**config.mk**
```make
export PLATFORM = ihp-sg13g2
export DESIGN_NAME = sap1_controller
export DESIGN_NICKNAME = d
export VERILOG_FILES = /design/src/rtl/sap1_controller.sv
export SDC_FILE = /design/constraint.sdc
export NUM_CORES = 1
export LEC_CHECK = 0
export ABC_AREA = 1
export ABC_CLOCK_PERIOD_IN_PS = 1400
export BUFFER_PORTS_ARGS = -buffer_cell sg13g2_buf_4
export CAP_MARGIN = 30
export CORE_AREA = 24 24 87 90
export DETAILED_ROUTE_END_ITERATION = 10
export DIE_AREA = 0 0 111 114
export GPL_ROUTABILITY_DRIVEN = 1
export SLEW_MARGIN = 5
export SYNTH_ARGS = -nofsm -noshare
export SYNTH_HDL_FRONTEND = slang
export SYNTH_SLANG_ARGS = --single-unit
```
**constraint.sdc**
```tcl
create_clock -name clk -period 1.4 [get_ports clk]
set_input_delay 0.14 -clock clk [delete_from_list [all_inputs] [get_ports clk]]
set_output_delay 0.14 -clock clk [all_outputs]
set_load 0.01 [all_outputs]
```
**src/rtl/sap1_controller.sv**
```systemverilog
// SAP-1 control sequencer: decodes the ring-counter T-state and opcode into the
// 12-bit control word, requests early ring resets, and latches halt, bad-T and retire state.
module sap1_controller #(
  parameter int CNT_W = 8
) (
  input  logic             clk,
  input  logic             res,
  input  logic [5:0]       t,
  input  logic [3:0]       op,
  output logic [11:0]      ctrl,
  output logic             ring_clr,
  output logic             hlt,
  output logic             t_err,
  output logic [CNT_W-1:0] icount
);

  localparam logic [3:0] OP_LDA = 4'b0000;
  localparam logic [3:0] OP_ADD = 4'b0001;
  localparam logic [3:0] OP_SUB = 4'b0010;
  localparam logic [3:0] OP_OUT = 4'b1110;
  localparam logic [3:0] OP_HLT = 4'b1111;

  localparam logic [11:0] CP = 12'h800;
  localparam logic [11:0] EP = 12'h400;
  localparam logic [11:0] LM = 12'h200;
  localparam logic [11:0] CE = 12'h100;
  localparam logic [11:0] LI = 12'h080;
  localparam logic [11:0] EI = 12'h040;
  localparam logic [11:0] LA = 12'h020;
  localparam logic [11:0] EA = 12'h010;
  localparam logic [11:0] SU = 12'h008;
  localparam logic [11:0] EU = 12'h004;
  localparam logic [11:0] LB = 12'h002;
  localparam logic [11:0] LO = 12'h001;

  logic        t_ok;
  logic        is_lda;
  logic        is_add;
  logic        is_sub;
  logic        is_out;
  logic        is_hlt;
  logic        mem_op;
  logic        last_state;
  logic        run_ok;
  logic [11:0] micro;
  logic        micro_clr;

  // A valid T-state has exactly one bit set: nonzero and clearing its lowest set bit leaves zero.
  assign t_ok   = (t != 6'd0) && ((t & (t - 6'd1)) == 6'd0);

  assign is_lda = (op == OP_LDA);
  assign is_add = (op == OP_ADD);
  assign is_sub = (op == OP_SUB);
  assign is_out = (op == OP_OUT);
  assign is_hlt = (op == OP_HLT);
  assign mem_op = is_lda | is_add | is_sub;

  assign last_state = (t[3] & ~mem_op) | (t[4] & is_lda) | (t[5] & (is_add | is_sub));
  assign run_ok     = t_ok & ~t_err & ~hlt;

  always_comb begin
    micro     = 12'h000;
    micro_clr = 1'b0;
    if (t[0]) begin
      micro = EP | LM;
    end else if (t[1]) begin
      micro = CP;
    end else if (t[2]) begin
      micro = CE | LI;
    end else if (t[3]) begin
      if (mem_op) begin
        micro = EI | LM;
      end else if (is_out) begin
        micro     = EA | LO;
        micro_clr = 1'b1;
      end else begin
        micro_clr = 1'b1;
      end
    end else if (t[4]) begin
      if (is_lda) begin
        micro     = CE | LA;
        micro_clr = 1'b1;
      end else if (is_add | is_sub) begin
        micro = CE | LB;
      end
    end else if (t[5]) begin
      if (is_add) begin
        micro = EU | LA;
      end else if (is_sub) begin
        micro = SU | EU | LA;
      end
    end
  end

  // Reset, a malformed T-state or a latched fault all park the datapath with the ring held at T1.
  always_comb begin
    ctrl     = 12'h000;
    ring_clr = 1'b1;
    if (res && run_ok) begin
      ctrl     = micro;
      ring_clr = micro_clr;
    end
  end

  always_ff @(posedge clk or negedge res) begin
    if (!res) begin
      hlt    <= 1'b0;
      t_err  <= 1'b0;
      icount <= '0;
    end else begin
      if (!t_ok) begin
        t_err <= 1'b1;
      end
      if (run_ok) begin
        if (last_state) begin
          icount <= icount + 1'b1;
        end
        if (t[3] && is_hlt) begin
          hlt <= 1'b1;
        end
      end
    end
  end

endmodule

```
### After elaboration in Yosys (flattened, before gate mapping)

Index checks and enable logic that the tools add are counted.

* register bits after elaboration: 10
* bits in latches: 0
* bits in writable memories: 0
* bits in read-only memories: 0
* output and inout bits: 23
* logic and storage cells: 52
* memories kept: 0

* $add $sub $neg: 2
* $mul: 0
* div/mod/pow operators: 0
* order comparisons: 0
* eq/ne operators: 4
* shift operators: 0
* multiplexer cells: 21
* bitwise gates (word level): 14
* reductions and logical operators: 8

Operators by type and width (number)
* 12-bit 2-to-1 mux: 6
* 6-bit 2-to-1 mux: 3
* 9-bit 2-to-1 mux: 2
* 10-bit 2-to-1 mux: 1
* 8-bit by 1-bit adder with 8-bit output (second input constant): 1
* 4-bit equality test (second input constant): 2
* 1-bit 2-to-1 mux: 8
* 6-bit bitwise AND: 1
* 6-bit logical NOT: 1
* 6-bit nonzero test: 1
* 6-bit by 1-bit subtractor with 6-bit output (second input constant): 1
* 1-bit bitwise AND: 5
* 5-bit 2-to-1 mux: 1
* 1-bit OR: 5
* 4-bit by 1-bit equality test with 1-bit output (second input constant): 1
* 4-bit by 2-bit equality test with 1-bit output (second input constant): 1
* 4-bit logical NOT: 1
* 2-bit AND reduction: 2
* 1-bit logical AND: 3
* 1-bit inverter: 3

### Depth between registers and ports, before layout

Gate-level depths: netlist of the first run.

* word-level depth: 10
* depth in mapped cells: 10
* mapped depth without buffers: 9

### Least setup slack after synthesis of the first run

No wires, ideal clock.

* kind: input-to-output
* from: in t[2]
* to: out ctrl[4]
* data arrival time: 1.064 ns
* required time: 1.260 ns
* setup slack: 0.196 ns
* stages: 6
* buffers on the path: 1
* cells stage by stage: nor3_2 -> nand4_1 -> nand2_2 -> nand4_1 -> nor4_1 -> buf_1

* word-level cells in the longest chain between the ends: 8
* elaborated cells on any way between the ends: 12

RTL lines
* from (decl): RTL line 8 `input logic [5:0] t,`
* 6-bit by 1-bit subtractor with 6-bit output: RTL line 49 `assign t_ok = (t != 6'd0) && ((t & (t - 6'd1)) == 6'd0);`
* 6-bit bitwise AND: RTL line 49
* 6-bit logical NOT: RTL line 49
* 1-bit logical AND: RTL line 49
* 1-bit bitwise AND (2 in a row): RTL line 59 `assign run_ok = t_ok & ~t_err & ~hlt;`
* 1-bit logical AND: RTL line 99 `if (res && run_ok) begin`
* 12-bit 2-to-1 mux *: RTL line 99
* to (decl): RTL line 10 `output logic [11:0] ctrl,`

Mark *: on every way between the ends. The rest lies on a longest branch, timed or not.

### Final worst setup path of the first run

* from: in t[2]
* to: out ctrl[3]

Same word-level chain as after synthesis.

==> impl_metrics.yaml, run 1 <==
cts:
  cts_root_buf: "buf_2"
  cts_buffers: 3
  cts_resized: 0
  hold_buffers: 0
  cts_max_level: 1
  cts_setup_buffers: 0
  clockBufferDepth: 2
  clock_sink_count: 10
  clk_latency_ns: 0.16
  cts_tree: "built"
  clk_pin_slew_worst_paths_ns: 0.05
die:
  initial_core_util_pct: 36.26
  rows: 16
  die_height_um: 114
  die_w_um: 111
  io_pins: 35
  core-area_mm2: 0.003803
  taps: 0
  die-area_mm2: 0.01265
layout:
  fillCellCount: 232
  final_cells: 153
  layout_commonest_cell: "buf_4"
  areaGrowthSynthToFinish_pct: 39.87
  nNetsFinal: 167
  most-common-layout-cells: "buf_4, nand2_1, inv_1, nor2_1, dfrbpq_1"
  diodes: 0
  drive_above_1_share_pct: 30.72
critical_path:
  crit_required_ns: 1.26
  cp-start-kind: "primary input"
  regToRegSetupSlack_ns: 0.29
  cp.arrival_ns: 1.15
  endpoint_kind: "output port"
  reg2reg_from: "icount[0]"
  r2r-end: "icount[7]"
  worstPathMaxFanout: 5
  r2r_cells: 7
  worstSetupPathType: "primary input to output port"
synthesis:
  ys_seq_elements: 10
  synth_cell_types: 20
  syn_area_per_cell_um2: 12.31
  synth_top_area_cell: "dfrbpq_1"
  synth_nets: 124
  mappedNetlistArea_mm2: 0.001379
  yosysSeqAreaShare_pct: 35.53
  yosys_warnings: 1
  synth_area_leaders: "dfrbpq_1, nand2_1, inv_1"
  synth_top_area_share_pct: 35.53
  synth_cells: 112
sta:
  period_share_pct: 92.44
  clock.fmax_mhz: 772.7
  skew_ns: 0.0008586
  finalCriticalPeriod_ns: 1.294
  rsz0062_at_grt: "no"
  drv_fanout: 0
  tns_ns: 0
  drv_slew: 0
  tightestPinTransition_ns: 0.2137
  hold_viol: 0
  finalSetupViolCount: 0
  relSlewSlack_pct: 91.48
grt:
  grt.overflow.total: 0
  grt_start_max_net_pins: 9
  antenna_found_initial: 0
  grt_usage_pct: 3.977
  first_global_vias: 901
  grt_first_pass_wirelength_mm: 5.666
routing:
  wl_mm: 3.408
  first_pass_iters: 4
  routedWlPerCell_um: 22.27
  drt-metal2-wl_mm: 1.652
  viasPerCell: 5.523
  route.metal4.wl_um: 48
  num_vias: 845
  drcViolationCount: 0
  drt_iter0_markers: 72
  wl_metal3_mm: 1.708
  ant_nets: 0
placement:
  dp_hpwl_mm: 2.969
  dp_cells: 150
  portBuffers: 34
  gp_congestion: 0.5266
run_status:
  status: "complete, no violations"
min_path:
  hp-class: "primary input to async pin"
pwr:
  pwr_density_cell_mw_per_mm2: 258.8
  ir_drop_mv: 4.155
  leakagePower_uw: 0.1293
flow_run:
  cap_violations: 0
-- cell usage after synthesis, drive strengths merged --
library cell	n
xor2	2
o21ai	9
a21oi	1
nor2	14
buf	2
nand3	7
nor4	5
dfrbpq	10
xnor2	6
nand2	26
nor3	1
nand2b	2
a221oi	1
nor2b	2
nand4	3
inv	20
nand3b	1
-- worst max-delay path by stage --
| stage | from | to | depth (start not counted) |
|---|---|---|---|
| after global routing | t[0] | ctrl[3] | 10 |
| after floorplan | t[2] | ctrl[4] | 6 |
| final | t[2] | ctrl[3] | 10 |
| after detailed placement | t[0] | ctrl[7] | 10 |
| after CTS | t[0] | ctrl[7] | 10 |
| after global placement | t[0] | ctrl[5] | 9 |
-- layout make-up --
type / instances / area, µm² / area share [%]
Sequential cell: 10 / 489.9 / 25.40
Clock buffer: 3 / 27.22 / 1.411
Multi-Input combinational cell: 80 / 763.9 / 39.60
Inverter: 20 / 108.9 / 5.644
Timing Repair Buffer: 40 / 538.9 / 27.94
-- report_power, final --
group | total (µW) | internal, µW | switching, µW
Sequential | 347 | 347 | 0
Combinational | 54.6 | 24.5 | 30.1
Clock | 97.7 | 42.6 | 55.1
-- worst max-delay path, cell delays in order --
cell     delay, ns
buf_4         0.06
inv_1         0.09
nand2_2       0.09
nand2_1       0.04
nand2_1       0.06
nor2_2        0.09
nand4_1       0.15
buf_2         0.14
nor4_1        0.14
buf_4         0.15
-- routing by layer --
| metal | GRT usage [%] | vias up | part of all wire, % |
|---|---|---|---|
| Metal2 | 9.603 | 382 | 48 |
| Metal4 | 0 | 0 | 1.4 |
| Metal3 | 6.678 | 15 | 50 |
| Metal1 | - | 448 | - |
| Metal5 | 0 | - | 0 |
-- registers in the layout, indices dropped and copies added (netlist names) --
name,cells
icount,8
hlt,1
t_err,1
-- stage by stage --
| step | cell area (µm²) | setup slack [ns] | utilization, % | hold WS, ns | power, µW |
|---|---|---|---|---|---|
| 5_1_grt | 1929 | 0.004316 | 50.72 | 0.1706 | 519.6 |
| 4_1_cts | 1912 | 0.08528 | 50.29 | 0.1753 | 501.8 |
| 2_1_floorplan | 1379 | 0.1958 | - | 0.2370 | 372.9 |
| 3_5_place_dp | 1885 | 0.08977 | 49.57 | 0.2977 | 405.1 |
| 6_report | 1929 | 0.1059 | 50.72 | 0.1822 | 499.2 |
| 3_3_place_gp | 1885 | 0.1158 | 49.57 | 0.2855 | 404.1 |
-- kinds of logic after synthesis --
group / after synthesis / synth area share, %
XOR/XNOR: 8 / 8.421
flip-flops: 10 / 35.53
buffers and inverters: 22 / 10.13
AND/OR/NAND/NOR: 61 / 38.29
AO/OA/AOI/OAI: 11 / 7.632
No activity file was read; power rests on OpenSTA's default activity.
==> run 2: changes to the inputs <==
Settings changed: ABC_CLOCK_PERIOD_IN_PS 1400 to 1470.
Clock period 1.4 ns to 1.47 ns, I/O delays scaled along.
==> run 2 against run 1 <==
Clock skew increased by 0.0016 ns; global-route usage decreased by 0.17 points; design area decreased by 1.0%; hold slack improved by 0.0080 ns; core utilization decreased by 0.52 points; combinational power decreased by 7.3%; worst setup slack improved by 0.055 ns; clock power decreased by 2.4%; sequential share of layout area increased by 0.27 points; critical endpoint is now ctrl[7]; largest power group unchanged.
==> impl_metrics.yaml, run 2 (synthesis gave the netlist of run 1 again) <==
critical_path:
  critical_path.max_stage_delay_ns: 0.21
  cp_slowest_cell: "nand4_1"
  reg2reg_from: "icount[0]"
  startpoint: "t[0]"
  cp.arrival_ns: 1.16
  critical_path_buf_inv_count: 3
  endpoint_kind: "output port"
  worstSetupPathType: "primary input to output port"
  path_delay_family: "simple AND/OR/NAND/NOR gates"
  crit_required_ns: 1.32
  worstPathMaxFanout: 7
  cp-start-kind: "primary input"
  worstPathCellList: "buf_4 > nor3_2 > nand4_1 > nand2_2 > nand4_1 > buf_1 > nor4_1 > buf_4"
cts:
  cts_setup_buffers: 0
  clk_pin_slew_worst_paths_ns: 0.06
  cts_buffers: 3
  cts_tree: "built"
  clockBufferDepth: 2
  clk_latency_ns: 0.16
  cts_root_buf: "buf_2"
  cts_max_level: 1
  clock_sink_count: 10
  cts_resized: 0
  hold_buffers: 0
placement:
  gp_congestion: 0.5226
  dp_hpwl_mm: 2.796
  preCtsSetupSlack_ns: 0.1321
  portBuffers: 34
grt:
  grt_start_max_net_pins: 9
  first_global_vias: 878
  top_usage_layer: "Metal2"
  grtUsagemetal3_pct: 6.650
  metal4_usage_pct: 0
  antenna_found_initial: 0
  grt.overflow.total: 0
  grt_use_metal2_pct: 8.831
  grt_usage_pct: 3.804
  grt_first_pass_wirelength_mm: 5.328
sta:
  tns_ns: 0
  relSlewSlack_pct: 90.35
  tightestPinTransition_ns: 0.2420
  setup_ws_ns: 0.1606
  rsz0062_at_grt: "no"
  finalCriticalPeriod_ns: 1.309
  drv_fanout: 0
  hold_viol: 0
  finalSetupViolCount: 0
  period_share_pct: 89.08
  skew_ns: 0.002479
  clock.fmax_mhz: 763.7
  drv_slew: 0
layout:
  most-common-layout-cells: "buf_4, nand2_1, inv_1, nor2_1, dfrbpq_1"
  diodes: 0
  fillCellCount: 233
  drive_above_1_share_pct: 29.61
  largestRegisters: "icount: 8 flops, hlt: 1 flops, t_err: 1 flops"
  layout_commonest_cell: "buf_4"
  largest_register_ff_count: 8
  areaGrowthSynthToFinish_pct: 38.42
  nNetsFinal: 166
  top_register: "icount"
routing:
  viasPerCell: 5.322
  num_vias: 809
  wl_mm: 3.213
  first_pass_iters: 4
  drcViolationCount: 0
  ant_nets: 0
  routedWlPerCell_um: 21.14
  drt_iter0_markers: 46
run_status:
  status: "complete, no violations"
die:
  io_pins: 35
  core-area_mm2: 0.003803
  die_w_um: 111
  initial_core_util_pct: 36.26
  taps: 0
  die-area_mm2: 0.01265
  die_height_um: 114
  rows: 16
min_path:
  hp-class: "primary input to register"
  holdCritStartpoint: "t[3]"
pwr:
  leakagePower_uw: 0.1298
  clkPwrFrac_pct: 20.0
  ir_drop_mv: 1.620
  switching_share_pct: 17.24
  p_int_uw: 393.9
  switching_power_uw: 82.09
  p_comb_share_pct: 10.6
  pwr_density_cell_mw_per_mm2: 249.5
  p_seq_share_pct: 69.3
flow_run:
  cap_violations: 0
run 2: worst reg2reg max path: stages (launching register included):
cell      delay [ns]
dfrbpq_1        0.25
nand3_1         0.14
nor2_1          0.15
nand3_1         0.14
nor2_1          0.10
xnor2_1         0.10
nand2_1         0.06
o21ai_1         0.04
run 2: power by group through the flow:
stage	clock, µW	combinational [µW]	sequential, µW
6_report	95.4	50.6	330
5_1_grt	113	56.6	329
4_1_cts	97.8	50.0	330
3_5_place_dp	0	49.8	335
3_3_place_gp	0	49.3	335
2_1_floorplan	0	19.8	335
run 2: layout make-up:
cell class	count	area [µm²]	area share [%]
Multi-Input combinational cell	80	753.0	39.45
Timing Repair Buffer	39	529.8	27.76
Sequential cell	10	489.9	25.67
Inverter	20	108.9	5.703
Clock buffer	3	27.22	1.426
run 2: through the flow:
stage | hold slack, ns | total power, µW | area (µm²) | utilization (%) | std cells
floorplan | 0.2440 | 355.1 | 1379 | - | 112
detailed placement | 0.2936 | 385.0 | 1878 | 49.38 | 149
finish | 0.1902 | 476.2 | 1909 | 50.19 | 152
global route | 0.1798 | 498.3 | 1909 | 50.19 | 152
global placement | 0.2882 | 384.4 | 1878 | 49.38 | 149
CTS | 0.1858 | 477.8 | 1905 | 50.10 | 152
run 2: worst paths after layout:
check                            endpoint  slack [ns]  cells past startpoint
worst max register to register  icount[7]        0.37                      7
max in group asynchronous       icount[6]        1.06                      2
worst min-delay path                  hlt        0.19                      3
worst min register to register        hlt        0.31                      2
min in group asynchronous       icount[0]        0.20                      1
worst max-delay path              ctrl[7]        0.16                      8
run 2: per-layer routing:
metal / up-vias / wire length, µm
Metal1: 445 / -
Metal2: 354 / 1486
Metal3: 10 / 1691
Metal4: 0 / 36
Metal5: - / 0
==> run 3: changes to the inputs <==
Settings changed: ABC_AREA 1 to default.
==> run 3 against run 2 <==
Maximum frequency fell by 0.28%; total power rose by 13%; synthesized cell count decreased by 16%; largest power group unchanged.
==> impl_metrics.yaml, run 3 <==
critical_path:
  crit_required_ns: 1.32
  startpoint: "t_err"
  r2r-end: "icount[7]"
  regToRegSetupSlack_ns: 0.35
  cp-endpoint: "ctrl[5]"
  cp.arrival_ns: 1.17
  endpoint_kind: "output port"
  r2r_cells: 6
  cp-start-kind: "register"
  reg2reg_from: "t_err"
  worstPathMaxFanout: 7
  worstSetupPathType: "register to output port"
synthesis:
  synth_top_area_share_pct: 35.07
  synth_cell_types: 23
  mappedNetlistArea_mm2: 0.001397
  yosysSeqAreaShare_pct: 35.07
  ys_seq_elements: 10
  synth_nets: 106
  synth_area_leaders: "dfrbpq_1, nor4_2, xor2_1"
  yosys_warnings: 1
  synthTopCellsByCount: "dfrbpq_1, inv_1, nor3_1"
  synth_top_area_cell: "dfrbpq_1"
  synth-main-ff-cell: "dfrbpq_1"
  syn_area_per_cell_um2: 14.86
  synth_cells: 94
sta:
  skew_ns: 0.002136
  finalCriticalPeriod_ns: 1.313
  relSlewSlack_pct: 91.91
  tns_ns: 0
  drv_fanout: 0
  clock.fmax_mhz: 761.5
  tightestPinTransition_ns: 0.2028
  finalSetupViolCount: 0
  hold_viol: 0
  timing.hold.ws_ns: 0.1742
  period_share_pct: 89.33
  drv_slew: 0
  rsz0062_at_grt: "no"
layout:
  top_register: "icount"
  drive_above_1_share_pct: 35.61
  nNetsFinal: 146
  fin_util_pct: 50.10
  diodes: 0
  areaGrowthSynthToFinish_pct: 36.36
  largest_register_ff_count: 8
  layout_commonest_cell: "buf_4"
  largestRegisters: "icount: 8 flops, hlt: 1 flops, t_err: 1 flops"
  most-common-layout-cells: "buf_4, inv_1, dfrbpq_1, nor3_1, nor2_1"
grt:
  grt.overflow.total: 0
  first_global_vias: 806
  grt_usage_pct: 3.747
  grt_start_max_net_pins: 9
  antenna_found_initial: 0
  grt_first_pass_wirelength_mm: 5.198
cts:
  cts_resized: 0
  clockBufferDepth: 2
  clk_latency_ns: 0.16
  cts_max_level: 1
  cts_root_buf: "buf_2"
  cts_tree: "built"
  hold_buffers: 0
  cts_buffers: 3
  clk_pin_slew_worst_paths_ns: 0.05
  cts_setup_buffers: 0
  clock_sink_count: 10
routing:
  drcViolationCount: 0
  num_vias: 741
  drt_iter0_markers: 76
  routedWlPerCell_um: 24.48
  viasPerCell: 5.614
  wl_mm: 3.232
  ant_nets: 0
  first_pass_iters: 4
placement:
  gp_congestion: 0.5419
  dp_hpwl_mm: 2.772
  portBuffers: 34
pwr:
  ir_drop_mv: 4.695
  pwr_density_cell_mw_per_mm2: 282.8
  leakagePower_uw: 0.1306
flow_run:
  cap_violations: 0
die:
  core-area_mm2: 0.003803
  die_height_um: 114
  die-area_mm2: 0.01265
  die_w_um: 111
  rows: 16
  initial_core_util_pct: 36.74
  io_pins: 35
  taps: 0
min_path:
  hp-class: "primary input to async pin"
run_status:
  status: "complete, no violations"
-- run 3: cell count changes after synthesis, moves of 4 or more --
cell and delta:
nand2_1 -19, a21oi_1 +4, xor2_1 +4, o21ai_1 -9
nor3_1 +9, nor4_2 +6, inv_1 -10
-- run 3: logic make-up (layout without fill, tap and decap cells) --
family                    after synthesis  in the layout  share of synthesized area [%]
and+or+nand+nor                        50             50                          37.66
muxes                                   2              2                          2.597
DFF                                    10             10                          35.07
AOI/OAI and AO/OA                       6              6                          4.023
xor gates and xnor gates               11             11                          11.43
buffers and inverters                  15             53                          9.221
-- run 3: critical path, stage by stage, from the launching register on --
cell	delay [ns]
dfrbpq_1	0.20
nor4_1	0.12
a22oi_1	0.11
nand2b_2	0.15
buf_2	0.13
nor4_2	0.15
buf_4	0.13
-- run 3: where the power goes --
part / total [µW] / switching, µW / internal, µW
Combinational: 81.9 / 42.7 / 39.2
Sequential: 362 / 3.96 / 359
Clock: 94.3 / 53.7 / 40.5
-- run 3: worst min path at each step --
| stage | from | endpoint | slack (ns) | cells after the start |
|---|---|---|---|---|
| final | res | icount[6] | 0.17 | 1 |
| after detailed placement | icount[7] | icount[7] | 0.27 | 1 |
| after global placement | icount[7] | icount[7] | 0.27 | 1 |
| after floorplan | res | hlt | 0.24 | 0 |
| after global routing | res | icount[6] | 0.16 | 1 |
| after CTS | res | icount[6] | 0.18 | 1 |
-- run 3: cell type report --
type,instances,area [µm²]
fillers,226,1898
multi-input cells,69,794.7
repair buffers,40,538.9
flip-flops and latches,10,489.9
inverters,10,54.43
clock buffers,3,27.22
-- run 3: layer usage --
metal | vias to the layer above | track usage (%) | wire length, µm
Metal1 | 403 | - | -
Metal2 | 338 | 8.947 | 1581
Metal3 | 0 | 6.365 | 1651
Metal4 | 0 | 0 | 0
Metal5 | - | 0 | 0
-- run 3: metrics by stage --
stage                     power, µW  setup slack [ns]  area, µm²  instances
after floorplan               409.3            0.3175       1397         94
after global placement        448.9            0.2109       1860        129
after detailed placement      449.8            0.1891       1860        129
after CTS                     542.1            0.1031       1887        132
after global routing          562.6           0.03144       1905        132
final                         538.7            0.1569       1905        132
